**src/rtl/ex_stage_muldiv_if.sv**
```systemverilog
// ID/EX-to-EX/MEM bundle for the execute stage: ID/EX operands, controls and forwarding
// selects go in; the EX/MEM register, hazard-unit copies and the stall come out.
interface ex_stage_muldiv_if #(
    parameter int WIDTH      = 32,
    parameter int REG_ADDR_W = 5
);
    logic                  IDEXValid;
    logic [2:0]            IDEXExOp;
    logic                  IDEXRegDst;
    logic                  IDEXALUSrc;
    logic                  IDEXRegWrite;
    logic                  IDEXMemtoReg;
    logic                  IDEXMemRead;
    logic                  IDEXMemWrite;
    logic [WIDTH-1:0]      IDEXReadData1;
    logic [WIDTH-1:0]      IDEXReadData2;
    logic [WIDTH-1:0]      IDEXImm;
    logic [REG_ADDR_W-1:0] IDEXRs;
    logic [REG_ADDR_W-1:0] IDEXRt;
    logic [REG_ADDR_W-1:0] IDEXRd;
    logic [1:0]            ForwardA;
    logic [1:0]            ForwardB;
    logic [WIDTH-1:0]      MEMForwarding;
    logic [WIDTH-1:0]      WBForwarding;
    logic                  EXFlush;

    logic                  EXStall;
    logic                  IDEXMemReadOut;
    logic                  IDEXRegWriteOut;
    logic [REG_ADDR_W-1:0] EXDst;
    logic [REG_ADDR_W-1:0] IDEXRsOut;
    logic [REG_ADDR_W-1:0] IDEXRtOut;
    logic                  EXMEMRegWrite;
    logic                  EXMEMMemtoReg;
    logic                  EXMEMMemRead;
    logic                  EXMEMMemWrite;
    logic [WIDTH-1:0]      EXMEMReadAddress;
    logic [WIDTH-1:0]      EXMEMWriteData;
    logic [REG_ADDR_W-1:0] EXMEMDst;

    modport master (
        output IDEXValid, IDEXExOp, IDEXRegDst, IDEXALUSrc, IDEXRegWrite, IDEXMemtoReg,
               IDEXMemRead, IDEXMemWrite, IDEXReadData1, IDEXReadData2, IDEXImm,
               IDEXRs, IDEXRt, IDEXRd, ForwardA, ForwardB, MEMForwarding, WBForwarding,
               EXFlush,
        input  EXStall, IDEXMemReadOut, IDEXRegWriteOut, EXDst, IDEXRsOut, IDEXRtOut,
               EXMEMRegWrite, EXMEMMemtoReg, EXMEMMemRead, EXMEMMemWrite,
               EXMEMReadAddress, EXMEMWriteData, EXMEMDst
    );

    modport slave (
        input  IDEXValid, IDEXExOp, IDEXRegDst, IDEXALUSrc, IDEXRegWrite, IDEXMemtoReg,
               IDEXMemRead, IDEXMemWrite, IDEXReadData1, IDEXReadData2, IDEXImm,
               IDEXRs, IDEXRt, IDEXRd, ForwardA, ForwardB, MEMForwarding, WBForwarding,
               EXFlush,
        output EXStall, IDEXMemReadOut, IDEXRegWriteOut, EXDst, IDEXRsOut, IDEXRtOut,
               EXMEMRegWrite, EXMEMMemtoReg, EXMEMMemRead, EXMEMMemWrite,
               EXMEMReadAddress, EXMEMWriteData, EXMEMDst
    );
endinterface

```
**src/rtl/ex_stage_muldiv.sv**
```systemverilog
// Execute stage: single-cycle ALU plus an iterative shift-add multiplier that stalls
// the front end while it works, feeding the EX/MEM pipeline register.
module ex_stage_muldiv #(
    parameter int WIDTH      = 32,
    parameter int REG_ADDR_W = 5
) (
    input logic               clock,
    input logic               resetN,
    ex_stage_muldiv_if.slave  bus
);
    localparam int CNT_W = $clog2(WIDTH);

    typedef enum logic [2:0] {
        OP_ADD  = 3'b000,
        OP_SUB  = 3'b001,
        OP_AND  = 3'b010,
        OP_OR   = 3'b011,
        OP_NOR  = 3'b100,
        OP_SLT  = 3'b101,
        OP_MUL  = 3'b110,
        OP_RSVD = 3'b111
    } ex_op_e;

    typedef enum logic [1:0] {
        S_IDLE,
        S_BUSY,
        S_DONE
    } state_e;

    state_e                state_q;
    logic [CNT_W-1:0]      cnt_q;
    logic [WIDTH-1:0]      mcand_q;
    logic [WIDTH-1:0]      mplier_q;
    logic [WIDTH-1:0]      acc_q;
    logic [WIDTH-1:0]      store_q;

    logic [3:0]            exmem_ctrl_q;
    logic [WIDTH-1:0]      exmem_addr_q;
    logic [WIDTH-1:0]      exmem_wdata_q;
    logic [REG_ADDR_W-1:0] exmem_dst_q;

    ex_op_e                op;
    logic [WIDTH-1:0]      op_a;
    logic [WIDTH-1:0]      fwd_b;
    logic [WIDTH-1:0]      op_b;
    logic [WIDTH-1:0]      alu_result_d;
    logic [3:0]            ctrl_d;
    logic [REG_ADDR_W-1:0] dst_d;
    logic                  mul_issue;

    assign op = ex_op_e'(bus.IDEXExOp);

    // NOTE: every signal assigned in always_comb gets a default first, so no path infers a latch.
    always_comb begin
        op_a = bus.IDEXReadData1;
        case (bus.ForwardA)
            2'b10:   op_a = bus.MEMForwarding;
            2'b01:   op_a = bus.WBForwarding;
            default: op_a = bus.IDEXReadData1;
        endcase
        fwd_b = bus.IDEXReadData2;
        case (bus.ForwardB)
            2'b10:   fwd_b = bus.MEMForwarding;
            2'b01:   fwd_b = bus.WBForwarding;
            default: fwd_b = bus.IDEXReadData2;
        endcase
    end

    assign op_b = bus.IDEXALUSrc ? bus.IDEXImm : fwd_b;

    always_comb begin
        alu_result_d = op_a + op_b;
        case (op)
            OP_SUB:  alu_result_d = op_a - op_b;
            OP_AND:  alu_result_d = op_a & op_b;
            OP_OR:   alu_result_d = op_a | op_b;
            OP_NOR:  alu_result_d = ~(op_a | op_b);
            OP_SLT:  alu_result_d = WIDTH'($signed(op_a) < $signed(op_b));
            default: alu_result_d = op_a + op_b;
        endcase
    end

    assign dst_d     = bus.IDEXRegDst ? bus.IDEXRd : bus.IDEXRt;
    assign ctrl_d    = bus.IDEXValid ? {bus.IDEXRegWrite, bus.IDEXMemtoReg,
                                        bus.IDEXMemRead, bus.IDEXMemWrite} : 4'b0000;
    assign mul_issue = bus.IDEXValid && (op == OP_MUL) && !bus.EXFlush;

    // Stall covers the issue cycle too, so upstream freezes before the operands move on.
    assign bus.EXStall = resetN && ((state_q == S_BUSY) || ((state_q == S_IDLE) && mul_issue));

    // NOTE: sequential state uses non-blocking assignments only; the datapath registers are
    // reset as well so an aborted multiply leaves nothing behind.
    always_ff @(posedge clock or negedge resetN) begin
        if (!resetN) begin
            state_q       <= S_IDLE;
            cnt_q         <= '0;
            mcand_q       <= '0;
            mplier_q      <= '0;
            acc_q         <= '0;
            store_q       <= '0;
            exmem_ctrl_q  <= '0;
            exmem_addr_q  <= '0;
            exmem_wdata_q <= '0;
            exmem_dst_q   <= '0;
        end else begin
            exmem_ctrl_q  <= '0;
            exmem_addr_q  <= '0;
            exmem_wdata_q <= '0;
            exmem_dst_q   <= '0;
            if (bus.EXFlush) begin
                state_q <= S_IDLE;
            end else begin
                case (state_q)
                    S_IDLE: begin
                        if (mul_issue) begin
                            state_q  <= S_BUSY;
                            cnt_q    <= '0;
                            acc_q    <= '0;
                            mcand_q  <= op_a;
                            mplier_q <= op_b;
                            store_q  <= fwd_b;
                        end else if (bus.IDEXValid) begin
                            exmem_ctrl_q  <= ctrl_d;
                            exmem_addr_q  <= alu_result_d;
                            exmem_wdata_q <= fwd_b;
                            exmem_dst_q   <= dst_d;
                        end
                    end
                    S_BUSY: begin
                        acc_q    <= acc_q + (mplier_q[0] ? mcand_q : '0);
                        mcand_q  <= mcand_q << 1;
                        mplier_q <= mplier_q >> 1;
                        cnt_q    <= cnt_q + CNT_W'(1);
                        if (cnt_q == CNT_W'(WIDTH - 1)) state_q <= S_DONE;
                    end
                    S_DONE: begin
                        exmem_ctrl_q  <= ctrl_d;
                        exmem_addr_q  <= acc_q;
                        exmem_wdata_q <= store_q;
                        exmem_dst_q   <= dst_d;
                        state_q       <= S_IDLE;
                    end
                    default: state_q <= S_IDLE;
                endcase
            end
        end
    end

    assign bus.IDEXMemReadOut   = bus.IDEXMemRead;
    assign bus.IDEXRegWriteOut  = bus.IDEXRegWrite;
    assign bus.EXDst            = dst_d;
    assign bus.IDEXRsOut        = bus.IDEXRs;
    assign bus.IDEXRtOut        = bus.IDEXRt;
    assign bus.EXMEMRegWrite    = exmem_ctrl_q[3];
    assign bus.EXMEMMemtoReg    = exmem_ctrl_q[2];
    assign bus.EXMEMMemRead     = exmem_ctrl_q[1];
    assign bus.EXMEMMemWrite    = exmem_ctrl_q[0];
    assign bus.EXMEMReadAddress = exmem_addr_q;
    assign bus.EXMEMWriteData   = exmem_wdata_q;
    assign bus.EXMEMDst         = exmem_dst_q;
endmodule
```
**src/flat_wrapper.sv**
```systemverilog
// flat-port wrapper written by rule: the top's interface ports become plain ports
module ex_stage_muldiv_flat 
#(
    parameter int WIDTH      = 32,
    parameter int REG_ADDR_W = 5
)
  (clock, resetN, bus_IDEXValid, bus_IDEXExOp, bus_IDEXRegDst, bus_IDEXALUSrc, bus_IDEXRegWrite, bus_IDEXMemtoReg, bus_IDEXMemRead, bus_IDEXMemWrite, bus_IDEXReadData1, bus_IDEXReadData2, bus_IDEXImm, bus_IDEXRs, bus_IDEXRt, bus_IDEXRd, bus_ForwardA, bus_ForwardB, bus_MEMForwarding, bus_WBForwarding, bus_EXFlush, bus_EXStall, bus_IDEXMemReadOut, bus_IDEXRegWriteOut, bus_EXDst, bus_IDEXRsOut, bus_IDEXRtOut, bus_EXMEMRegWrite, bus_EXMEMMemtoReg, bus_EXMEMMemRead, bus_EXMEMMemWrite, bus_EXMEMReadAddress, bus_EXMEMWriteData, bus_EXMEMDst);
  ex_stage_muldiv_if #(.WIDTH(WIDTH), .REG_ADDR_W(REG_ADDR_W)) bus_i ();
  input logic clock;
  input logic resetN;
  input wire logic [$bits(bus_i.IDEXValid)-1:0] bus_IDEXValid;
  input wire logic [$bits(bus_i.IDEXExOp)-1:0] bus_IDEXExOp;
  input wire logic [$bits(bus_i.IDEXRegDst)-1:0] bus_IDEXRegDst;
  input wire logic [$bits(bus_i.IDEXALUSrc)-1:0] bus_IDEXALUSrc;
  input wire logic [$bits(bus_i.IDEXRegWrite)-1:0] bus_IDEXRegWrite;
  input wire logic [$bits(bus_i.IDEXMemtoReg)-1:0] bus_IDEXMemtoReg;
  input wire logic [$bits(bus_i.IDEXMemRead)-1:0] bus_IDEXMemRead;
  input wire logic [$bits(bus_i.IDEXMemWrite)-1:0] bus_IDEXMemWrite;
  input wire logic [$bits(bus_i.IDEXReadData1)-1:0] bus_IDEXReadData1;
  input wire logic [$bits(bus_i.IDEXReadData2)-1:0] bus_IDEXReadData2;
  input wire logic [$bits(bus_i.IDEXImm)-1:0] bus_IDEXImm;
  input wire logic [$bits(bus_i.IDEXRs)-1:0] bus_IDEXRs;
  input wire logic [$bits(bus_i.IDEXRt)-1:0] bus_IDEXRt;
  input wire logic [$bits(bus_i.IDEXRd)-1:0] bus_IDEXRd;
  input wire logic [$bits(bus_i.ForwardA)-1:0] bus_ForwardA;
  input wire logic [$bits(bus_i.ForwardB)-1:0] bus_ForwardB;
  input wire logic [$bits(bus_i.MEMForwarding)-1:0] bus_MEMForwarding;
  input wire logic [$bits(bus_i.WBForwarding)-1:0] bus_WBForwarding;
  input wire logic [$bits(bus_i.EXFlush)-1:0] bus_EXFlush;
  output wire logic [$bits(bus_i.EXStall)-1:0] bus_EXStall;
  output wire logic [$bits(bus_i.IDEXMemReadOut)-1:0] bus_IDEXMemReadOut;
  output wire logic [$bits(bus_i.IDEXRegWriteOut)-1:0] bus_IDEXRegWriteOut;
  output wire logic [$bits(bus_i.EXDst)-1:0] bus_EXDst;
  output wire logic [$bits(bus_i.IDEXRsOut)-1:0] bus_IDEXRsOut;
  output wire logic [$bits(bus_i.IDEXRtOut)-1:0] bus_IDEXRtOut;
  output wire logic [$bits(bus_i.EXMEMRegWrite)-1:0] bus_EXMEMRegWrite;
  output wire logic [$bits(bus_i.EXMEMMemtoReg)-1:0] bus_EXMEMMemtoReg;
  output wire logic [$bits(bus_i.EXMEMMemRead)-1:0] bus_EXMEMMemRead;
  output wire logic [$bits(bus_i.EXMEMMemWrite)-1:0] bus_EXMEMMemWrite;
  output wire logic [$bits(bus_i.EXMEMReadAddress)-1:0] bus_EXMEMReadAddress;
  output wire logic [$bits(bus_i.EXMEMWriteData)-1:0] bus_EXMEMWriteData;
  output wire logic [$bits(bus_i.EXMEMDst)-1:0] bus_EXMEMDst;
  assign bus_i.IDEXValid = bus_IDEXValid;
  assign bus_i.IDEXExOp = bus_IDEXExOp;
  assign bus_i.IDEXRegDst = bus_IDEXRegDst;
  assign bus_i.IDEXALUSrc = bus_IDEXALUSrc;
  assign bus_i.IDEXRegWrite = bus_IDEXRegWrite;
  assign bus_i.IDEXMemtoReg = bus_IDEXMemtoReg;
  assign bus_i.IDEXMemRead = bus_IDEXMemRead;
  assign bus_i.IDEXMemWrite = bus_IDEXMemWrite;
  assign bus_i.IDEXReadData1 = bus_IDEXReadData1;
  assign bus_i.IDEXReadData2 = bus_IDEXReadData2;
  assign bus_i.IDEXImm = bus_IDEXImm;
  assign bus_i.IDEXRs = bus_IDEXRs;
  assign bus_i.IDEXRt = bus_IDEXRt;
  assign bus_i.IDEXRd = bus_IDEXRd;
  assign bus_i.ForwardA = bus_ForwardA;
  assign bus_i.ForwardB = bus_ForwardB;
  assign bus_i.MEMForwarding = bus_MEMForwarding;
  assign bus_i.WBForwarding = bus_WBForwarding;
  assign bus_i.EXFlush = bus_EXFlush;
  assign bus_EXStall = bus_i.EXStall;
  assign bus_IDEXMemReadOut = bus_i.IDEXMemReadOut;
  assign bus_IDEXRegWriteOut = bus_i.IDEXRegWriteOut;
  assign bus_EXDst = bus_i.EXDst;
  assign bus_IDEXRsOut = bus_i.IDEXRsOut;
  assign bus_IDEXRtOut = bus_i.IDEXRtOut;
  assign bus_EXMEMRegWrite = bus_i.EXMEMRegWrite;
  assign bus_EXMEMMemtoReg = bus_i.EXMEMMemtoReg;
  assign bus_EXMEMMemRead = bus_i.EXMEMMemRead;
  assign bus_EXMEMMemWrite = bus_i.EXMEMMemWrite;
  assign bus_EXMEMReadAddress = bus_i.EXMEMReadAddress;
  assign bus_EXMEMWriteData = bus_i.EXMEMWriteData;
  assign bus_EXMEMDst = bus_i.EXMEMDst;
  ex_stage_muldiv #(.WIDTH(WIDTH), .REG_ADDR_W(REG_ADDR_W)) u_core (.clock(clock), .resetN(resetN), .bus(bus_i));
endmodule
```
**config.mk**
```make
export PLATFORM = ihp-sg13g2
export DESIGN_NAME = ex_stage_muldiv_flat
export DESIGN_NICKNAME = d
export VERILOG_FILES = /design/src/rtl/ex_stage_muldiv_if.sv /design/src/rtl/ex_stage_muldiv.sv /design/src/flat_wrapper.sv
export SDC_FILE = /design/constraint.sdc
export NUM_CORES = 1
export LEC_CHECK = 0
export BUFFER_PORTS_ARGS = -buffer_cell sg13g2_buf_2
export CAP_MARGIN = 20
export CORE_AREA = 18 18 297 245
export CTS_CLUSTER_DIAMETER = 50
export CTS_CLUSTER_SIZE = 4
export DETAILED_ROUTE_END_ITERATION = 6
export DIE_AREA = 0 0 315 263
export GPL_TIMING_DRIVEN = 0
export PLACE_DENSITY_LB_ADDON = 0.12
export SYNTH_ARGS = -nofsm -noshare
export SYNTH_HDL_FRONTEND = slang
export SYNTH_SLANG_ARGS = --single-unit
```
**constraint.sdc**
```tcl
create_clock -name clock -period 11.15 [get_ports clock]
set_clock_uncertainty 0.15 [all_clocks]
set_input_delay 2.23 -clock clock [delete_from_list [all_inputs] [get_ports clock]]
set_output_delay 2.23 -clock clock [all_outputs]
set_load 0.005 [all_outputs]
```
**ihp-sg13g2_excerpts/config.mk**
```make
# From ihp-sg13g2/config.mk (excerpt)
# The design's config.mk overrides what is set with ?=.
export DONT_USE_CELLS += \
sg13g2_lgcp_1 \
sg13g2_sighold \
sg13g2_slgcp_1 \
sg13g2_dfrbp_2
export CORE_MARGIN ?= 17.5
export PLACE_DENSITY ?= 0.65
export MIN_ROUTING_LAYER    ?= Metal2
export MAX_ROUTING_LAYER    ?= Metal5
```
**ihp-sg13g2_excerpts/tech.lef**
```lef
# From ihp-sg13g2/lef/sg13g2_tech.lef (excerpt)
LAYER Metal2
  TYPE ROUTING ;
  DIRECTION VERTICAL ;
  PITCH 0.48 ;
  WIDTH 0.20 ;
END Metal2
LAYER Metal3
  TYPE ROUTING ;
  DIRECTION HORIZONTAL ;
  PITCH 0.42 ;
  WIDTH 0.20 ;
END Metal3
LAYER Metal4
  TYPE ROUTING ;
  DIRECTION VERTICAL ;
  PITCH 0.48 ;
  WIDTH 0.20 ;
END Metal4
LAYER Metal5
  TYPE ROUTING ;
  DIRECTION HORIZONTAL ;
  PITCH 0.42 ;
  WIDTH 0.20 ;
END Metal5
# From ihp-sg13g2/lef/sg13g2_stdcell.lef (excerpt)
SITE CoreSite
  CLASS CORE ;
  SIZE 0.48 BY 3.78 ;
END CoreSite
```
**ihp-sg13g2_excerpts/setRC.tcl**
```tcl
# From ihp-sg13g2/setRC.tcl (excerpt)
# kohm/um and pF/um, for estimates until the routed wires are extracted.
set_layer_rc -layer Metal2 -resistance 2.53519E-03 -capacitance 1.69121E-04
set_layer_rc -layer Metal3 -resistance 1.54329E-03 -capacitance 1.82832E-04
set_layer_rc -layer Metal4 -resistance 6.31424E-04 -capacitance 1.66454E-04
set_layer_rc -layer Metal5 -resistance 6.84051E-04 -capacitance 8.57431E-05
set_wire_rc -signal -resistance 2.07259E-03 -capacitance 1.73072E-04
set_wire_rc -clock -resistance 2.48603E-03 -capacitance 1.44812E-04
```
**ihp-sg13g2_excerpts/cells.lib**
```liberty
/* Excerpt of the cell library that the flow read, with its values unchanged. It holds, for a
   selection of cell families, the type with the most instances after synthesis of the first run. It
   also covers part of the worst setup path after synthesis of the first run. Delay tables are given
   for some arcs of that path, cut to the rows and columns near its slews and loads. Where several
   tables fit an arc's edges, the slowest sets its delay; tables that set no delay on this path are
   left out. Everything else is left out. */
/* ihp-sg13g2/lib/sg13g2_stdcell_typ_1p20V_25C.lib */
library (sg13g2_stdcell_typ_1p20V_25C) {
  delay_model : table_lookup;
  capacitive_load_unit (1,pf);
  leakage_power_unit : "1pW";
  time_unit : "1ns";
  voltage_unit : "1V";
  nom_temperature : 25;
  nom_voltage : 1.2;
  operating_conditions (sg13g2_stdcell_typ_1p20V_25C) {
    process : 1;
    temperature : 25;
    voltage : 1.2;
  }
  lu_table_template (TIMING_DELAY_7x7ds1) {
    variable_1 : input_net_transition;
    variable_2 : total_output_net_capacitance;
  }
  cell (sg13g2_a21oi_1) {
    area : 9.072;
    pin (Y) {
      direction : "output";
      function : "!((A1*A2)+B1)";
      timing () {
        related_pin : "A2";
        timing_sense : negative_unate;
        timing_type : combinational;
        cell_fall (TIMING_DELAY_7x7ds1) {
          index_1 ("0.0966, 0.174");
          index_2 ("0.001, 0.0234");
          values ( \
            "0.0725252, 0.175583", \
            "0.0914559, 0.207923" \
          );
        }
      }
    }
    pin (A1) {
      direction : "input";
      capacitance : 0.00301392;
    }
    pin (A2) {
      direction : "input";
      capacitance : 0.00304949;
    }
    pin (B1) {
      direction : "input";
      capacitance : 0.00287829;
    }
  }
  cell (sg13g2_buf_1) {
    area : 7.2576;
    cell_leakage_power : 110.317;
    pin (X) {
      direction : "output";
      function : "A";
    }
    pin (A) {
      direction : "input";
      capacitance : 0.00226339;
    }
  }
  cell (sg13g2_buf_4) {
    area : 14.5152;
    pin (X) {
      direction : "output";
      function : "A";
      timing () {
        related_pin : "A";
        timing_sense : positive_unate;
        timing_type : combinational;
        cell_rise (TIMING_DELAY_7x7ds1) {
          index_1 ("0.0186, 0.0966, 0.174");
          index_2 ("0.001, 0.0936");
          values ( \
            "0.0708627, 0.146472", \
            "0.112562, 0.189354", \
            "0.142069, 0.221334" \
          );
        }
      }
    }
    pin (A) {
      direction : "input";
      capacitance : 0.00370215;
    }
  }
  cell (sg13g2_mux2_1) {
    area : 18.144;
    pin (X) {
      direction : "output";
      function : "(!S*A0)+(S*A1)";
      timing () {
        related_pin : "S";
        timing_sense : negative_unate;
        timing_type : combinational;
        when : "(A0 * !A1)";
        cell_rise (TIMING_DELAY_7x7ds1) {
          index_1 ("0.0186, 0.0966");
          index_2 ("0.001, 0.0234");
          values ( \
            "0.115562, 0.184804", \
            "0.148863, 0.218209" \
          );
        }
      }
    }
    pin (A0) {
      direction : "input";
      capacitance : 0.00278055;
    }
    pin (A1) {
      direction : "input";
      capacitance : 0.00288461;
    }
    pin (S) {
      direction : "input";
      capacitance : 0.00505031;
    }
  }
  cell (sg13g2_nand2_1) {
    area : 7.2576;
    pin (Y) {
      direction : "output";
      function : "!(A*B)";
      timing () {
        related_pin : "B";
        timing_sense : negative_unate;
        timing_type : combinational;
        cell_fall (TIMING_DELAY_7x7ds1) {
          index_1 ("0.0186, 0.0966");
          index_2 ("0.001, 0.0234");
          values ( \
            "0.0350609, 0.128175", \
            "0.0596944, 0.16506" \
          );
        }
      }
    }
    pin (A) {
      direction : "input";
      capacitance : 0.00288593;
    }
    pin (B) {
      direction : "input";
      capacitance : 0.00297812;
    }
  }
  cell (sg13g2_nor2_1) {
    area : 7.2576;
    cell_leakage_power : 82.9235;
    pin (Y) {
      direction : "output";
      function : "!(A+B)";
      timing () {
        related_pin : "A";
        timing_sense : negative_unate;
        timing_type : combinational;
        cell_rise (TIMING_DELAY_7x7ds1) {
          index_1 ("0.0186, 0.0966, 0.174");
          index_2 ("0.001, 0.0234, 0.039");
          values ( \
            "0.0419479, 0.172917, 0.262696", \
            "0.0656106, 0.20404, 0.294121", \
            "0.078468, 0.231196, 0.322426" \
          );
        }
      }
    }
    pin (A) {
      direction : "input";
      capacitance : 0.00304068;
    }
    pin (B) {
      direction : "input";
      capacitance : 0.00291906;
    }
  }
  cell (sg13g2_o21ai_1) {
    area : 9.072;
    cell_leakage_power : 126.64;
    pin (Y) {
      direction : "output";
      function : "!((A1+A2)*B1)";
    }
    pin (A1) {
      direction : "input";
      capacitance : 0.00337155;
    }
    pin (A2) {
      direction : "input";
      capacitance : 0.0033406;
    }
    pin (B1) {
      direction : "input";
      capacitance : 0.00320963;
    }
  }
  cell (sg13g2_or3_1) {
    area : 12.7008;
    pin (X) {
      direction : "output";
      function : "(A+B+C)";
      timing () {
        related_pin : "C";
        timing_sense : positive_unate;
        timing_type : combinational;
        cell_rise (TIMING_DELAY_7x7ds1) {
          index_1 ("0.0966, 0.174");
          index_2 ("0.001, 0.0234");
          values ( \
            "0.0926472, 0.159668", \
            "0.11542, 0.183625" \
          );
        }
      }
    }
    pin (A) {
      direction : "input";
      capacitance : 0.00259423;
    }
    pin (B) {
      direction : "input";
      capacitance : 0.00252763;
    }
    pin (C) {
      direction : "input";
      capacitance : 0.00240308;
    }
  }
}
```
### After elaboration in Yosys (flattened, before gate mapping)

Cells that the tools add are included.

* input bits: 192
* register bits after elaboration: 208
* output and inout port bits: 91

* mux-type cells: 35
* add/sub/neg operators: 4
* equality and inequality tests: 16
* reduce and logical (&&, ||, !) cells: 11
* order comparisons: 1
* bitwise gates (word level): 4

Operators with widths (number)
* $pmux W32 S2: 7
* $mux W32: 11
* $pmux W32 S5: 1
* $add A32 B32 Y32: 2
* $and A32 B32 Y32: 1
* $lt A32 B32 Y1: 1
* $not A32 Y32: 1
* $or A32 B32 Y32: 1
* $sub A32 B32 Y32: 1
* $mux W5: 5
* $pmux W5 S2: 2
* $mux W4: 4
* $eq A3 B3 Y1 const B: 3
* $pmux W4 S2: 1
* $eq A2 B1 Y1 const B: 3
* $eq A2 B2 Y1 const B: 3
* $eq A3 B2 Y1 const B: 2
* $mux W2: 3
* $reduce_and A3 Y1: 2
* $add A5 B1 Y5 const B: 1
* $eq A5 B5 Y1 const B: 1
* $logic_and A1 B1 Y1: 4
* $pmux W2 S2: 1
* $eq A3 B1 Y1 const B: 1
* other kinds (9): 9

### Depth between registers and ports, before layout

Gate-level depths: netlist of the first run.

* word-level depth: 10
* mapped depth: 42
* mapped depth without buffers: 29

### Worst setup path before layout of the first run

No wires, ideal clock.

* path kind: input-to-reg
* start: in bus_ForwardA[0]
* end: reg u_core.exmem_addr_q[31] (netlist: u_core.bus.EXMEMReadAddress[31])
* slack: 4.883 ns
* cell stages on the path: 35
* path buffers: 6
* arrival time: 5.979 ns
* cells stage by stage: buf_2 mux2_1 mux2_1 buf_4 inv_1 or3_1 a21oi_1 o21ai_1 a221oi_1 or3_1 nand3_1 a221oi_1 buf_2 o21ai_1 a22oi_1 buf_2 o21ai_1 buf_2 a221oi_1 buf_1 nor4_1 nor4_1 a22oi_1 nor2_1 nand4_1 a22oi_1 nand4_1 o21ai_1 a21oi_1 nor2_2 or2_1 nand2_1 mux2_1 nor2b_1 a221oi_1

* word-level cells in the longest chain between the ends: 9
* elaborated cells between the ends (all ways): 13
* classes of those cells: 2 x add/sub; 2 x eq/ne; 6 x mux; 3 x bitwise

Ends and longest elaborated chain
* start, declared: line flat_wrapper.sv:25 `input wire logic [$bits(bus_i.ForwardA)-1:0] bus_ForwardA;`
* $eq A2 B1 Y1 / $eq A2 B2 Y1 (equally long branches): line ex_stage_muldiv.sv:56 `case (bus.ForwardA)`
* $pmux W32 S2 *: line ex_stage_muldiv.sv:56
* parallel branches: the longest is 2 deep, another holds $add A32 B32 Y32
* $pmux W32 S5 *: line ex_stage_muldiv.sv:73 `case (op)`
* $mux W32 *: line ex_stage_muldiv.sv:122 `end else if (bus.IDEXValid) begin`
* $mux W32 *: line ex_stage_muldiv.sv:115 `if (mul_issue) begin`
* $pmux W32 S2 *: line ex_stage_muldiv.sv:113 `case (state_q)`
* $mux W32 *: line ex_stage_muldiv.sv:110 `if (bus.EXFlush) begin`
* end signal, assigned: line ex_stage_muldiv.sv:124 `exmem_addr_q <= alu_result_d;`
* end signal, assigned: line ex_stage_muldiv.sv:138 `exmem_addr_q <= acc_q;`
* end, declared: line ex_stage_muldiv.sv:38 `logic [WIDTH-1:0] exmem_addr_q;`

Mark *: on every way between the ends.
A chain may end at the register's enable or synchronous reset.

### Worst setup path after layout of the first run

* start: in bus_ForwardB[0]
* end: reg u_core.exmem_addr_q[31] (netlist: u_core.bus.EXMEMReadAddress[31])

* word-level cells in the longest chain between the ends: 10
* elaborated cells between the ends (all ways): 14
* classes of those cells: 2 x add/sub; 2 x eq/ne; 7 x mux; 3 x bitwise

Ends and longest elaborated chain
* start, declared: line flat_wrapper.sv:26 `input wire logic [$bits(bus_i.ForwardB)-1:0] bus_ForwardB;`
* $eq A2 B1 Y1 / $eq A2 B2 Y1 (equally long branches): line ex_stage_muldiv.sv:62 `case (bus.ForwardB)`
* $pmux W32 S2 *: line ex_stage_muldiv.sv:62
* $mux W32 *: line ex_stage_muldiv.sv:69 `assign op_b = bus.IDEXALUSrc ? bus.IDEXImm : fwd_b;`
* parallel branches: the longest is 2 deep, another holds $add A32 B32 Y32
* $pmux W32 S5 *: line ex_stage_muldiv.sv:73
* $mux W32 *: line ex_stage_muldiv.sv:122
* $mux W32 *: line ex_stage_muldiv.sv:115
* $pmux W32 S2 *: line ex_stage_muldiv.sv:113
* $mux W32 *: line ex_stage_muldiv.sv:110

Marked as above.

### Cells and area after synthesis of the first run, for the excerpt's cell types

Cells by type
* nor2_1: number 329, area of all instances 2387.8 um2
* buf_1: number 318, area of all instances 2307.9 um2
* o21ai_1: number 314, area of all instances 2848.6 um2
* a21oi_1: number 270, area of all instances 2449.4 um2
* nand2_1: number 253, area of all instances 1836.2 um2
* mux2_1: number 133, area of all instances 2413.2 um2
* or3_1: number 12, area of all instances 152.4 um2
* buf_4: number 11, area of all instances 159.7 um2
* types not in the excerpt (28): number 1080, area of all instances 19327.7 um2
* all cells: number 2720, area of all instances 33882.9 um2

### Slew, load and delay along the worst setup path after synthesis of the first run

No wires, ideal clock.

* path kind: input-to-reg
* input arrival: 2.2300 ns

Arc by arc
* buf_2: timing arc A -> X, edges fall -> fall, input slew 0.0000 ns, fanout 5, load 0.0236 pF, cell delay 0.0826 ns, output arrival 2.3126 ns
* mux2_1: timing arc S -> X, edges fall -> rise, input slew 0.0480 ns, fanout 1, load 0.0028 pF, cell delay 0.1337 ns, output arrival 2.4463 ns
* mux2_1: timing arc A0 -> X, edges rise -> rise, input slew 0.0304 ns, fanout 1, load 0.0039 pF, cell delay 0.0919 ns, output arrival 2.5382 ns
* buf_4: timing arc A -> X, edges rise -> rise, input slew 0.0355 ns, fanout 7, load 0.0206 pF, cell delay 0.0959 ns, output arrival 2.6341 ns
* inv_1: timing arc A -> Y, edges rise -> fall, input slew 0.0383 ns, fanout 5, load 0.0165 pF, cell delay 0.0656 ns, output arrival 2.6997 ns
* or3_1: timing arc B -> X, edges fall -> fall, input slew 0.0587 ns, fanout 2, load 0.0059 pF, cell delay 0.1589 ns, output arrival 2.8586 ns
* a21oi_1: timing arc A2 -> Y, edges fall -> rise, input slew 0.0432 ns, fanout 3, load 0.0095 pF, cell delay 0.1143 ns, output arrival 2.9729 ns
* o21ai_1: timing arc A2 -> Y, edges rise -> fall, input slew 0.1065 ns, fanout 3, load 0.0088 pF, cell delay 0.1019 ns, output arrival 3.0748 ns
* a221oi_1: timing arc B2 -> Y, edges fall -> rise, input slew 0.0819 ns, fanout 2, load 0.0048 pF, cell delay 0.1653 ns, output arrival 3.2402 ns
* or3_1: timing arc C -> X, edges rise -> rise, input slew 0.1322 ns, fanout 2, load 0.0062 pF, cell delay 0.1188 ns, output arrival 3.3590 ns
* nand3_1: timing arc B -> Y, edges rise -> fall, input slew 0.0396 ns, fanout 2, load 0.0058 pF, cell delay 0.0899 ns, output arrival 3.4489 ns
* a221oi_1: timing arc B2 -> Y, edges fall -> rise, input slew 0.0785 ns, fanout 1, load 0.0027 pF, cell delay 0.1445 ns, output arrival 3.5934 ns
* [11 not listed]
* nor2_1: timing arc A -> Y, edges fall -> rise, input slew 0.0768 ns, fanout 3, load 0.0084 pF, cell delay 0.1044 ns, output arrival 4.8623 ns
* nand4_1: timing arc A -> Y, edges rise -> fall, input slew 0.0951 ns, fanout 2, load 0.0062 pF, cell delay 0.1257 ns, output arrival 4.9880 ns
* a22oi_1: timing arc A1 -> Y, edges fall -> rise, input slew 0.1137 ns, fanout 1, load 0.0031 pF, cell delay 0.0989 ns, output arrival 5.0869 ns
* nand4_1: timing arc D -> Y, edges rise -> fall, input slew 0.0726 ns, fanout 1, load 0.0031 pF, cell delay 0.1179 ns, output arrival 5.2048 ns
* o21ai_1: timing arc B1 -> Y, edges fall -> rise, input slew 0.0764 ns, fanout 3, load 0.0117 pF, cell delay 0.0881 ns, output arrival 5.2928 ns
* a21oi_1: timing arc A2 -> Y, edges rise -> fall, input slew 0.1525 ns, fanout 1, load 0.0058 pF, cell delay 0.1106 ns, output arrival 5.4035 ns
* nor2_2: timing arc A -> Y, edges fall -> rise, input slew 0.0687 ns, fanout 6, load 0.0198 pF, cell delay 0.1145 ns, output arrival 5.5180 ns
* or2_1: timing arc B -> X, edges rise -> rise, input slew 0.1018 ns, fanout 2, load 0.0064 pF, cell delay 0.1038 ns, output arrival 5.6217 ns
* nand2_1: timing arc B -> Y, edges rise -> fall, input slew 0.0403 ns, fanout 1, load 0.0050 pF, cell delay 0.0592 ns, output arrival 5.6809 ns
* mux2_1: timing arc S -> X, edges fall -> fall, input slew 0.0537 ns, fanout 1, load 0.0022 pF, cell delay 0.1256 ns, output arrival 5.8065 ns
* nor2b_1: timing arc B_N -> Y, edges fall -> fall, input slew 0.0340 ns, fanout 1, load 0.0029 pF, cell delay 0.0702 ns, output arrival 5.8767 ns
* a221oi_1: timing arc B1 -> Y, edges fall -> rise, input slew 0.0272 ns, fanout 1, load 0.0014 pF, cell delay 0.1020 ns, output arrival 5.9787 ns

* arrival time: 5.9787 ns
* data required time: 10.8618 ns
* slack: 4.8830 ns

==> metrics.txt, run 1 <==
# TYPE chip_impl_metric gauge
chip_impl_metric{name="top_level_ports",unit=""} 283
chip_impl_metric{name="cts-htree-levels",unit=""} 4
chip_impl_metric{name="slew_viol_final",unit=""} 0
chip_impl_metric{name="p_clk_share",unit="%"} 38.9
chip_impl_info{name="cts_tree",value="done"} 1
chip_impl_metric{name="grt_start_max_net_pins",unit=""} 17
chip_impl_info{name="startpoint_type",value="primary input"} 1
chip_impl_metric{name="p_int",unit="mW"} 2.658
chip_impl_info{name="root_buffer",value="sg13g2_buf_16"} 1
chip_impl_metric{name="synth-seq-area-share",unit="%"} 30.07
chip_impl_metric{name="ant_nets",unit=""} 0
chip_impl_metric{name="rr_worst_depth",unit=""} 42
chip_impl_metric{name="synth_warnings",unit=""} 1
chip_impl_metric{name="finalSetupViolations",unit=""} 0
chip_impl_metric{name="post-dp-hpwl",unit="mm"} 87.51
chip_impl_metric{name="drv_cap",unit=""} 0
chip_impl_metric{name="finish.net_count",unit=""} 3466
chip_impl_metric{name="area.growth.synth_to_final",unit="%"} 22.77
chip_impl_info{name="status",value="complete, but fails checks"} 1
chip_impl_metric{name="path_clk_slew",unit="ns"} 0.02
chip_impl_metric{name="final_cell_count_no_fill",unit=""} 3292
chip_impl_metric{name="worst_path_largest_cell_delay",unit="ns"} 0.25
chip_impl_metric{name="postSynthNetCount",unit=""} 2912
chip_impl_metric{name="routedWlPerCell",unit="um"} 32.73
chip_impl_metric{name="floorplan.die.width",unit="um"} 315
chip_impl_metric{name="detail_route.wirelength",unit="mm"} 107.8
chip_impl_metric{name="switchingPower",unit="mW"} 1.002
chip_impl_info{name="rsz0062_at_grt",value="false"} 1
chip_impl_info{name="mostFrequentLayoutCell",value="sg13g2_buf_1"} 1
chip_impl_info{name="min-delay-path-class",value="flop to flop"} 1
chip_impl_metric{name="post-cts-setup-buffers",unit=""} 0
chip_impl_metric{name="dr_wl_metal3",unit="mm"} 49.87
chip_impl_metric{name="endpoints_failing_hold",unit=""} 0
chip_impl_metric{name="powerDensity",unit="mW/mm^2"} 88.03
chip_impl_metric{name="layout.cell_area.non_filler",unit="mm^2"} 0.04160
chip_impl_metric{name="cts_hold_buffers",unit=""} 0
chip_impl_metric{name="p_total",unit="mW"} 3.662
chip_impl_metric{name="layout-drive-gt1-share",unit="%"} 13.00
chip_impl_metric{name="chipHeight",unit="um"} 263
chip_impl_metric{name="critical_path_peak_fanout",unit=""} 8
chip_impl_metric{name="ir_worst_vdd",unit="V"} 0.001529
chip_impl_metric{name="netlist_area_before_placement",unit="mm^2"} 0.03389
chip_impl_metric{name="drt_first_pass_iters",unit=""} 5
chip_impl_info{name="worst_path_max_delay_cell",value="sg13g2_a221oi_1"} 1
chip_impl_metric{name="setup_total_negative_slack",unit="ns"} 0
chip_impl_metric{name="num_vias",unit=""} 22415
chip_impl_metric{name="clkLatencyLatePin",unit="ns"} 0.31
chip_impl_metric{name="layout.area.seq",unit="mm^2"} 0.01019
chip_impl_metric{name="synth_area_per_cell",unit="um^2"} 12.46
chip_impl_metric{name="combPwrFrac",unit="%"} 26.5
chip_impl_metric{name="start_util",unit="%"} 54.58
chip_impl_metric{name="global_route_wire_length_before_repair",unit="mm"} 159.5
chip_impl_metric{name="power.static_leakage",unit="nW"} 1546
chip_impl_metric{name="timing.slew.headroom",unit="%"} 77.83
chip_impl_metric{name="final.period_utilization",unit="%"} 71.89
chip_impl_metric{name="floorplan.core_area",unit="mm^2"} 0.06209
chip_impl_metric{name="worst-r2r-setup-slack",unit="ns"} 5.91
chip_impl_metric{name="dieArea",unit="mm^2"} 0.08285
chip_impl_metric{name="whs_path_depth",unit=""} 2
chip_impl_metric{name="dp.cells",unit=""} 3198
chip_impl_metric{name="post_cts_resized",unit=""} 0
chip_impl_info{name="most-common-layout-cells",value="527 x sg13g2_buf_1, 329 x sg13g2_nor2_1, 314 x sg13g2_o21ai_1, 303 x sg13g2_buf_2, 270 x sg13g2_a21oi_1"} 1
chip_impl_metric{name="total_gr_overflow",unit=""} 0
chip_impl_metric{name="netlist_instances",unit=""} 2720
chip_impl_info{name="timing.setup.critical_path_class",value="primary input to flop"} 1
chip_impl_info{name="cpMostUsedCell",value="sg13g2_buf_1"} 1
chip_impl_metric{name="wl_metal4",unit="mm"} 9.643
chip_impl_info{name="violations_in_the_final_reports",value="fanout limit"} 1
chip_impl_metric{name="avgViaCountPerCell",unit=""} 6.809
chip_impl_metric{name="drc_errors",unit=""} 0
chip_impl_metric{name="taps",unit=""} 0
chip_impl_metric{name="final.hold.worst_slack",unit="ns"} 0.1323
chip_impl_metric{name="cts.sink_count",unit=""} 208
chip_impl_metric{name="timing.critical_path.required",unit="ns"} 11.11
chip_impl_metric{name="port_buffers",unit=""} 269
chip_impl_metric{name="sequentialPowerShare",unit="%"} 34.5
chip_impl_info{name="synth_ff_type",value="sg13g2_dfrbpq_1"} 1
chip_impl_metric{name="tritoncts.num_buffers",unit=""} 74
chip_impl_metric{name="critical_path_arrival",unit="ns"} 7.98
chip_impl_metric{name="groute.usage.overall",unit="%"} 16.70
chip_impl_metric{name="multiInputGateArea",unit="mm^2"} 0.02041
chip_impl_metric{name="worst_pin_slew",unit="ns"} 0.5559
chip_impl_metric{name="netlist-cell-type-count",unit=""} 36
chip_impl_metric{name="final.min_clock_period",unit="ns"} 8.015
chip_impl_metric{name="row_count",unit=""} 59
chip_impl_metric{name="fanout_violations",unit=""} 1
chip_impl_metric{name="drt_iter0_markers",unit=""} 1865
chip_impl_metric{name="grt_pass1_vias",unit=""} 21413
chip_impl_metric{name="fillCellCount",unit=""} 3280
chip_impl_metric{name="fmaxAchievable",unit="MHz"} 124.8
chip_impl_metric{name="clock_path_buffers",unit=""} 3
chip_impl_metric{name="routability_driven_placement_congestion_ratio",unit=""} 0.5760
chip_impl_metric{name="grt_antenna_before_repair",unit=""} 0
chip_impl_metric{name="postSynthRegisterBits",unit=""} 208
chip_impl_metric{name="placed_cell_areas",unit="mm^2"} 0.03784
chip_impl_metric{name="num_antenna_cells",unit=""} 0
chip_impl_metric{name="sw_frac_of_total",unit="%"} 27.37
chip_impl_info{name="top_layer",value="Metal5"} 1
chip_impl_metric{name="wirelength_metal2",unit="mm"} 46.95
chip_impl_info{name="critPathCaptureType",value="flop"} 1
## cell type report
class / instances / area share, %
Clock inverter: 13 / 0.2006
Sequential cell: 208 / 24.49
Buffer: 368 / 6.956
Timing Repair Buffer: 478 / 9.512
Multi-Input combinational cell: 2071 / 49.05
Clock buffer: 81 / 8.832
Inverter: 73 / 0.9551
## sequential cells by signal, indices dropped and copies added (netlist names)
signal	count
u_core.bus.EXMEMWriteData	32
u_core.mcand_q	32
u_core.exmem_ctrl_q	4
u_core.cnt_q	5
u_core.mplier_q	32
u_core.bus.EXMEMDst	5
u_core.acc_q	32
u_core.store_q	32
u_core.state_q	2
u_core.bus.EXMEMReadAddress	32
## Yosys cell counts, drive strengths merged (54+ instances only)
master | n | area (um^2)
a22oi | 124 | 1345
buf | 368 | 2894
nor3 | 54 | 511.7
nor2 | 330 | 2399
a21o | 68 | 869.1
o21ai | 314 | 2849
nand2 | 254 | 1847
a21oi | 278 | 2566
dfrbpq | 208 | 10190
mux2 | 133 | 2413
nand2b | 106 | 961.6
nand3 | 83 | 753.0
and2 | 78 | 707.6
inv | 73 | 397.4
## kinds of logic after synthesis
| group | share of synthesized area, % |
|---|---|
| and+or+nand+nor | 25.95 |
| AOI/OAI and AO/OA | 24.23 |
| buffers and inverters | 9.714 |
| DFF | 30.07 |
| muxes | 7.122 |
| xor gates and xnor gates | 2.913 |
## per-layer routing
layer	GRT usage [%]	vias to the layer above
Metal1	-	10593
Metal3	27.93	1381
Metal4	1.607	85
Metal5	0.3950	-
Metal2	37.88	10356
## power groups by stage
stage	Clock [mW]	Combinational (mW)	Sequential (mW)
floorplan	0	0.663	1.26
global placement	0	0.871	1.27
detailed placement	0	0.935	1.27
CTS	1.42	0.945	1.26
global route	1.46	1.06	1.27
finish	1.43	0.971	1.27
## worst max-delay path, delay by kind of cell
kind                   cells  cell delay (ns)
buffers and inverters     20             3.38
AO/OA/AOI/OAI              6             1.04
multiplexers               1             0.14
AND/OR/NAND/NOR            8             1.16
## path summary, 6_finish.rpt
check	start	end
min in group asynchronous	resetN	u_core.store_q[6]
max	bus_ForwardB[0]	u_core.bus.EXMEMReadAddress[31]
max in group asynchronous	resetN	u_core.bus.EXMEMReadAddress[29]
max reg2reg	u_core.mcand_q[0]	u_core.acc_q[31]
min	u_core.mplier_q[17]	u_core.mplier_q[17]
min reg2reg	u_core.mplier_q[17]	u_core.mplier_q[17]
## per-stage QoR
step	setup slack (ns)	utilization, %
6_report	3.135	67.00
5_1_grt	2.858	67.00
4_1_cts	3.267	67.00
3_5_place_dp	2.922	60.95
3_3_place_gp	3.942	58.51
2_1_floorplan	4.883	-
(Power assumes the default switching activity.)
==> inputs of run 2 (changes only) <==
ABC_AREA = 1   (was default)
CORE_AREA = 18 18 271 223   (was 18 18 297 245)
DIE_AREA = 0 0 289 241   (was 0 0 315 263)
clock period = 7.6 ns   (was 11.15 ns; I/O delays follow)
==> run 2 against run 1 <==
  * The flow now finishes without violations
  * First-iteration DRC count fell by 25%
  * Cell count fell by 19%
  * Combinational power rose by 14%
  * Register-to-register slack got worse by 2.4 ns
  * Highest routed layer unchanged
==> metrics.txt, run 2 <==
# TYPE chip_impl_metric gauge
chip_impl_metric{name="postSynthNetCount",unit=""} 2369
chip_impl_metric{name="start_util",unit="%"} 54.90
chip_impl_metric{name="worst_path_largest_cell_delay",unit="ns"} 0.29
chip_impl_metric{name="ant_nets",unit=""} 0
chip_impl_metric{name="final.hold.worst_slack",unit="ns"} 0.1470
chip_impl_metric{name="cts.sink_count",unit=""} 208
chip_impl_metric{name="synth_simple_gate_area_share",unit="%"} 29.71
chip_impl_info{name="synth_commonest_cells",value="237 x sg13g2_nor2_1, 220 x sg13g2_nand2_1, 218 x sg13g2_inv_1"} 1
chip_impl_metric{name="netlist-cell-type-count",unit=""} 36
chip_impl_info{name="cpMostUsedCell",value="sg13g2_nand2_2"} 1
chip_impl_metric{name="path_clk_slew",unit="ns"} 0.02
chip_impl_info{name="globalRoute.busiestLayer",value="Metal2"} 1
chip_impl_metric{name="finalSetupViolations",unit=""} 0
chip_impl_metric{name="netlist_area_before_placement",unit="mm^2"} 0.02777
chip_impl_metric{name="synth_warnings",unit=""} 1
chip_impl_metric{name="p_total",unit="mW"} 4.645
chip_impl_metric{name="clock_path_buffers",unit=""} 3
chip_impl_info{name="min-delay-path-class",value="flop to flop"} 1
chip_impl_info{name="post_synth_main_area_contributors",value="sg13g2_dfrbpq_1 37%, sg13g2_o21ai_1 6.9%, sg13g2_a21oi_1 6.2%"} 1
chip_impl_info{name="startpoint_type",value="primary input"} 1
chip_impl_metric{name="timing.critical_path.required",unit="ns"} 7.64
chip_impl_metric{name="multiInputGateArea",unit="mm^2"} 0.01431
chip_impl_metric{name="area.growth.synth_to_final",unit="%"} 22.74
chip_impl_info{name="timing.setup.critical_path_class",value="primary input to flop"} 1
chip_impl_metric{name="port_buffers",unit=""} 271
chip_impl_metric{name="chipHeight",unit="um"} 241
chip_impl_info{name="status",value="finished clean"} 1
chip_impl_metric{name="num_vias",unit=""} 17168
chip_impl_metric{name="clkLatencyLatePin",unit="ns"} 0.34
chip_impl_metric{name="drv_cap",unit=""} 0
chip_impl_metric{name="layout-drive-gt1-share",unit="%"} 20.52
chip_impl_metric{name="share_of_the_synthesized_area_in_compound_gates_ao_oa_aoi_oai",unit="%"} 21.01
chip_impl_metric{name="groute.usage.overall",unit="%"} 15.86
chip_impl_info{name="synth_most_common_cell",value="sg13g2_nor2_1"} 1
chip_impl_metric{name="grt_use_metal2",unit="%"} 35.44
chip_impl_metric{name="grt_pass1_vias",unit=""} 16726
chip_impl_metric{name="layout.area.seq",unit="mm^2"} 0.01019
chip_impl_metric{name="power.static_leakage",unit="nW"} 1265
chip_impl_metric{name="worst-r2r-setup-slack",unit="ns"} 3.55
chip_impl_metric{name="ir_worst_vdd",unit="V"} 0.003874
chip_impl_metric{name="cts-htree-levels",unit=""} 3
chip_impl_metric{name="drt_iter0_markers",unit=""} 1400
chip_impl_info{name="mostFrequentLayoutCell",value="sg13g2_buf_1"} 1
chip_impl_metric{name="groute.layer.metal4.usage",unit="%"} 0.8405
chip_impl_metric{name="post_synth_mux_area_share",unit="%"} 0.5293
chip_impl_metric{name="synth_top_area_share",unit="%"} 36.70
chip_impl_metric{name="post-cts-setup-buffers",unit=""} 0
chip_impl_metric{name="row_count",unit=""} 53
chip_impl_metric{name="synth_area_per_cell",unit="um^2"} 12.76
chip_impl_metric{name="critical_path_arrival",unit="ns"} 5.62
chip_impl_metric{name="netlist_instances",unit=""} 2177
chip_impl_metric{name="avgViaCountPerCell",unit=""} 6.440
chip_impl_metric{name="timing.slew.headroom",unit="%"} 84.69
chip_impl_metric{name="final_cell_count_no_fill",unit=""} 2666
chip_impl_metric{name="synth-seq-area-share",unit="%"} 36.70
chip_impl_metric{name="postSynthRegisterBits",unit=""} 208
chip_impl_metric{name="total_gr_overflow",unit=""} 0
chip_impl_metric{name="dp.cells",unit=""} 2593
chip_impl_info{name="rsz0062_at_grt",value="false"} 1
chip_impl_metric{name="num_antenna_cells",unit=""} 0
chip_impl_metric{name="critical_path_peak_fanout",unit=""} 8
chip_impl_metric{name="floorplan.core_area",unit="mm^2"} 0.05058
chip_impl_metric{name="slew_viol_final",unit=""} 0
chip_impl_info{name="most-common-layout-cells",value="283 x sg13g2_buf_1, 277 x sg13g2_buf_2, 237 x sg13g2_nor2_1, 222 x sg13g2_inv_1, 220 x sg13g2_nand2_1"} 1
chip_impl_metric{name="dieArea",unit="mm^2"} 0.06965
chip_impl_metric{name="floorplan.die.width",unit="um"} 289
chip_impl_info{name="worst_path_max_delay_cell",value="sg13g2_buf_1"} 1
chip_impl_metric{name="final.min_clock_period",unit="ns"} 5.579
chip_impl_info{name="post-synth-top-area-cell",value="sg13g2_dfrbpq_1"} 1
chip_impl_metric{name="fillCellCount",unit=""} 2635
chip_impl_metric{name="post-dp-hpwl",unit="mm"} 71.34
chip_impl_metric{name="final.period_utilization",unit="%"} 73.40
chip_impl_metric{name="fanout_violations",unit=""} 0
chip_impl_metric{name="worst_pin_slew",unit="ns"} 0.3839
chip_impl_metric{name="routedWlPerCell",unit="um"} 32.34
chip_impl_info{name="dominant_combinational_cell_family_by_area_after_synthesis",value="simple AND/OR/NAND/NOR gates"} 1
chip_impl_metric{name="endpoints_failing_hold",unit=""} 0
chip_impl_metric{name="taps",unit=""} 0
chip_impl_metric{name="routability_driven_placement_congestion_ratio",unit=""} 0.6015
chip_impl_metric{name="setup_total_negative_slack",unit="ns"} 0
chip_impl_metric{name="postLayoutSetupSlackWorst",unit="ns"} 2.021
chip_impl_metric{name="tritoncts.num_buffers",unit=""} 64
chip_impl_metric{name="globalRoutemetal3Util",unit="%"} 27.68
chip_impl_metric{name="detail_route.wirelength",unit="mm"} 86.23
chip_impl_info{name="synth_ff_type",value="sg13g2_dfrbpq_1"} 1
chip_impl_metric{name="grt_antenna_before_repair",unit=""} 0
chip_impl_info{name="cts_tree",value="done"} 1
chip_impl_info{name="root_buffer",value="sg13g2_buf_8"} 1
chip_impl_metric{name="finish.net_count",unit=""} 2851
chip_impl_metric{name="cts_hold_buffers",unit=""} 0
chip_impl_metric{name="drc_errors",unit=""} 0
chip_impl_metric{name="fmaxAchievable",unit="MHz"} 179.3
chip_impl_metric{name="powerDensity",unit="mW/mm^2"} 136.3
chip_impl_metric{name="top_level_ports",unit=""} 283
chip_impl_metric{name="grt_start_max_net_pins",unit=""} 9
chip_impl_info{name="critPathCaptureType",value="flop"} 1
chip_impl_metric{name="pre_cts_ws",unit="ns"} 1.770
chip_impl_metric{name="global_route_wire_length_before_repair",unit="mm"} 125.8
chip_impl_metric{name="post_cts_resized",unit=""} 0
chip_impl_metric{name="drt_first_pass_iters",unit=""} 5
chip_impl_metric{name="synth-xor-area-share",unit="%"} 0.2614
-- run 2: cell types whose count changed after synthesis, moves of 103 or more --
cell / change
sg13g2_buf_1: -180
sg13g2_inv_1: +145
sg13g2_mux2_1: -126
sg13g2_nand2_2: +103
sg13g2_nor2b_1: +123
sg13g2_o21ai_1: -104
-- run 2: layout make-up --
cell class,instances,share of cell area (%)
flip-flops and latches,208,29.89
repair buffers,416,10.30
multi-input cells,1554,41.98
plain buffers,177,5.579
clock buffers,65,8.075
clock inverters,8,0.1490
inverters,238,4.024
-- run 2: where the power goes --
part,internal (mW),total [mW],switching (mW)
clock network,1.15,1.61,0.463
logic,0.447,1.11,0.663
registers,1.83,1.92,0.0939
-- run 2: layer usage --
metal | share of wire [%] | wire length [um]
Metal2 | 44 | 38130
Metal3 | 48 | 41330
Metal4 | 6.8 | 5901
Metal5 | 1.0 | 864
-- run 2: logic make-up after synthesis --
group	after synthesis
buf+inv	415
compound gates	584
simple gates	957
mux	8
xor+xnor	5
flops	208
-- run 2: worst paths after layout --
path / start / end / depth (start not counted)
hold reg to reg: u_core.cnt_q[4] / u_core.cnt_q[4] / 2
setup / recovery: bus_ForwardA[0] / u_core.bus.EXMEMReadAddress[30] / 42
min in group asynchronous: resetN / u_core.store_q[31] / 3
setup reg to reg: u_core.mplier_q[0] / u_core.acc_q[30] / 38
max in group asynchronous: resetN / u_core.bus.EXMEMWriteData[30] / 6
hold / removal: u_core.cnt_q[4] / u_core.cnt_q[4] / 2
-- run 2: worst max-delay path: cells and delay by family --
| family | cells | cell delay, ns |
|---|---|---|
| and+or+nand+nor | 27 | 2.36 |
| buffers and inverters | 10 | 1.12 |
| AOI/OAI and AO/OA | 5 | 0.62 |
-- run 2: through the flow --
stage               area, um^2  util, %
finish                   34090    67.39
global route             34090    67.39
detailed placement       31280    61.84
global placement         30230    59.76
CTS                      34090    67.39
floorplan                27770        -
==> inputs of run 3 (changes only) <==
ABC_AREA = 0   (was 1)
CORE_AREA = 18 18 297 245   (was 18 18 271 223)
DIE_AREA = 0 0 315 263   (was 0 0 289 241)
clock period = 4.9 ns   (was 7.6 ns; I/O delays follow)
==> run 3 against run 2 <==
  * The flow now finishes with violations (setup timing)
  * Register-to-register slack worse by 4.0 ns
  * Clock power increased by 65%
  * Die area up 19%
  * Critical endpoint unchanged
  * Routed wire length grew 32%
  * Sequential power grew 50%
  * Cell area increased by 28%
  * Total power up 73%
  * Worst setup slack lost 2.7 ns
  * Global-route usage rose by 1.8 points
  * Critical path type unchanged
==> metrics.txt, run 3 (synthesis gave the netlist of run 1 again) <==
# TYPE chip_impl_metric gauge
chip_impl_metric{name="wl_metal4",unit="mm"} 12.07
chip_impl_metric{name="fmaxAchievable",unit="MHz"} 178.9
chip_impl_metric{name="cp_num_buf_inv",unit=""} 10
chip_impl_info{name="startpoint_type",value="primary input"} 1
chip_impl_metric{name="dieArea",unit="mm^2"} 0.08285
chip_impl_metric{name="wirelength_metal2",unit="mm"} 49.56
chip_impl_info{name="mostFrequentLayoutCell",value="sg13g2_buf_1"} 1
chip_impl_metric{name="drt_iter0_markers",unit=""} 2337
chip_impl_metric{name="drc_errors",unit=""} 0
chip_impl_metric{name="tritoncts.num_buffers",unit=""} 63
chip_impl_metric{name="post-dp-hpwl",unit="mm"} 87.90
chip_impl_metric{name="num_antenna_cells",unit=""} 0
chip_impl_metric{name="finish.net_count",unit=""} 3699
chip_impl_metric{name="dr_wl_metal3",unit="mm"} 51.16
chip_impl_metric{name="worst_pin_slew",unit="ns"} 0.5432
chip_impl_metric{name="ant_nets",unit=""} 0
chip_impl_info{name="worst_hold_startpoint",value="u_core.mplier_q[26]"} 1
chip_impl_metric{name="pre_cts_ws",unit="ns"} -1.938
chip_impl_info{name="reg2reg_from",value="u_core.mcand_q[0]"} 1
chip_impl_info{name="worst_path_max_delay_cell",value="sg13g2_nor4_2"} 1
chip_impl_metric{name="slew_viol_final",unit=""} 0
chip_impl_metric{name="cts-htree-levels",unit=""} 3
chip_impl_metric{name="num_vias",unit=""} 23824
chip_impl_metric{name="ir_worst_vdd",unit="V"} 0.004819
chip_impl_metric{name="finalSetupViolations",unit=""} 19
chip_impl_metric{name="final.hold.worst_slack",unit="ns"} 0.1355
chip_impl_metric{name="endpoints_failing_hold",unit=""} 0
chip_impl_metric{name="groute.usage.overall",unit="%"} 17.63
chip_impl_metric{name="power.static_leakage",unit="nW"} 1450
chip_impl_metric{name="global_route_wire_length_before_repair",unit="mm"} 168.2
chip_impl_metric{name="drt_first_pass_iters",unit=""} 5
chip_impl_metric{name="cts.sink_count",unit=""} 208
chip_impl_metric{name="routability_driven_placement_congestion_ratio",unit=""} 0.5762
chip_impl_metric{name="grt_start_max_net_pins",unit=""} 9
chip_impl_metric{name="setup_total_negative_slack",unit="ns"} -7.008
chip_impl_info{name="timing.setup.critical_path_class",value="primary input to flop"} 1
chip_impl_metric{name="grt_pass1_vias",unit=""} 22654
chip_impl_metric{name="grt_antenna_before_repair",unit=""} 0
chip_impl_metric{name="final.period_utilization",unit="%"} 114.1
chip_impl_metric{name="taps",unit=""} 0
chip_impl_info{name="status",value="complete, but fails checks"} 1
chip_impl_metric{name="switchingPower",unit="mW"} 2.302
chip_impl_metric{name="clkLatencyLatePin",unit="ns"} 0.28
chip_impl_info{name="top_layer",value="Metal5"} 1
chip_impl_info{name="critPathTopFamily",value="compound AO/OA/AOI/OAI gates"} 1
chip_impl_info{name="rsz0062_at_grt",value="true"} 1
chip_impl_info{name="min-delay-path-class",value="flop to flop"} 1
chip_impl_info{name="root_buffer",value="sg13g2_buf_16"} 1
chip_impl_metric{name="p_total",unit="mW"} 8.042
chip_impl_metric{name="drv_cap",unit=""} 0
chip_impl_info{name="cts_tree",value="done"} 1
chip_impl_metric{name="start_util",unit="%"} 54.58
chip_impl_metric{name="floorplan.die.width",unit="um"} 315
chip_impl_metric{name="total_gr_overflow",unit=""} 0
chip_impl_metric{name="postLayoutCoreUtil",unit="%"} 70.42
chip_impl_info{name="critPathCaptureType",value="flop"} 1
chip_impl_metric{name="combPwrFrac",unit="%"} 31.0
chip_impl_metric{name="chipHeight",unit="um"} 263
chip_impl_info{name="setup.worst_path.start",value="bus_ForwardB[0]"} 1
chip_impl_metric{name="avgViaCountPerCell",unit=""} 6.780
chip_impl_info{name="most-common-layout-cells",value="667 x sg13g2_buf_1, 366 x sg13g2_buf_2, 314 x sg13g2_o21ai_1, 313 x sg13g2_nor2_1, 243 x sg13g2_nand2_1"} 1
chip_impl_metric{name="detail_route.wirelength",unit="mm"} 114.2
chip_impl_metric{name="floorplan.core_area",unit="mm^2"} 0.06209
chip_impl_metric{name="critical_path_arrival",unit="ns"} 5.58
chip_impl_metric{name="fanout_violations",unit=""} 0
chip_impl_metric{name="sequentialPowerShare",unit="%"} 35.8
chip_impl_metric{name="path_clk_slew",unit="ns"} 0.02
chip_impl_metric{name="timing.slew.headroom",unit="%"} 78.34
chip_impl_metric{name="final.min_clock_period",unit="ns"} 5.591
chip_impl_metric{name="top_level_ports",unit=""} 283
chip_impl_metric{name="timing.critical_path.required",unit="ns"} 4.89
chip_impl_metric{name="powerDensity",unit="mW/mm^2"} 183.9
chip_impl_metric{name="fillCellCount",unit=""} 3105
chip_impl_metric{name="row_count",unit=""} 59
chip_impl_info{name="violations_in_the_final_reports",value="setup timing"} 1
chip_impl_metric{name="worst-r2r-setup-slack",unit="ns"} -0.45
chip_impl_metric{name="layout-drive-gt1-share",unit="%"} 17.22
chip_impl_metric{name="p_clk_share",unit="%"} 33.1
chip_impl_metric{name="critical_path_peak_fanout",unit=""} 4
chip_impl_metric{name="sw_frac_of_total",unit="%"} 28.63
chip_impl_metric{name="p_int",unit="mW"} 5.738
chip_impl_metric{name="worst_path_largest_cell_delay",unit="ns"} 0.22
chip_impl_metric{name="area.growth.synth_to_final",unit="%"} 29.03
chip_impl_metric{name="routedWlPerCell",unit="um"} 32.50
chip_impl_metric{name="postLayoutSetupSlackWorst",unit="ns"} -0.6906
chip_impl_metric{name="clock_path_buffers",unit=""} 3
chip_impl_metric{name="port_buffers",unit=""} 269
## run 3: cell count changes in the layout (fill, tap and decap cells not counted), sizes merged, moves of 70 or more
cell	change
and2	+70
nand2	-70
mux2	+125
buf	+498
o21ai	+104
inv	-166
a21oi	+78
nor2b	-127
nand2b	+79
## run 3: path summary, 6_finish.rpt
kind | endpoint | cells after the start
setup reg to reg | u_core.acc_q[24] | 48
setup / recovery | u_core.bus.EXMEMReadAddress[30] | 39
max in group asynchronous | u_core.bus.EXMEMReadAddress[28] | 7
min in group asynchronous | u_core.store_q[15] | 3
hold / removal | u_core.mplier_q[26] | 2
hold reg to reg | u_core.mplier_q[26] | 2
## run 3: tightest hold or removal path: cells and delay by family, from the launching register on
kind            cells  cell delay (ns)
flops               1             0.17
compound gates      1             0.04
simple gates        1             0.04
## run 3: area by class of cell
cell class / instances / area (um^2) / share of cell area, %
timing repair buffer: 742 / 6359 / 14.54
multi-input combinational: 2071 / 20860 / 47.72
buffer: 348 / 2921 / 6.681
inverter: 73 / 402.8 / 0.9212
sequential: 208 / 10190 / 23.30
clock buffer: 65 / 2948 / 6.743
clock inverter: 7 / 39.92 / 0.09129
## run 3: routing by layer
metal   track usage (%)  vias to the layer above
Metal3            28.54                     1797
Metal1                -                    11056
Metal2            40.11                    10841
Metal5           0.3368                        -
Metal4            2.875                      130
## run 3: power by group through the flow
stage / combinational [mW] / sequential (mW) / clock (mW)
after CTS: 2.36 / 2.88 / 2.65
after detailed placement: 2.13 / 2.89 / 0
after floorplan: 1.51 / 2.87 / 0
after global routing: 2.71 / 2.90 / 2.74
after global placement: 1.99 / 2.90 / 0
final: 2.49 / 2.88 / 2.66
## run 3: what timing repair did
item	4_1_cts	5_1_grt
setup buffers	301	68
pin swaps	70	96
gates resized for setup	176	71
hold buffers	0	0
endpoints found under the setup margin	28	33
cloned	0	0
## run 3: metrics by stage
step / instance area [um^2] / instances
3_3_place_gp: 36410 / 2989
5_1_grt: 43730 / 3514
4_1_cts: 43630 / 3537
2_1_floorplan: 33970 / 2720
3_5_place_dp: 37920 / 3198
6_report: 43730 / 3514
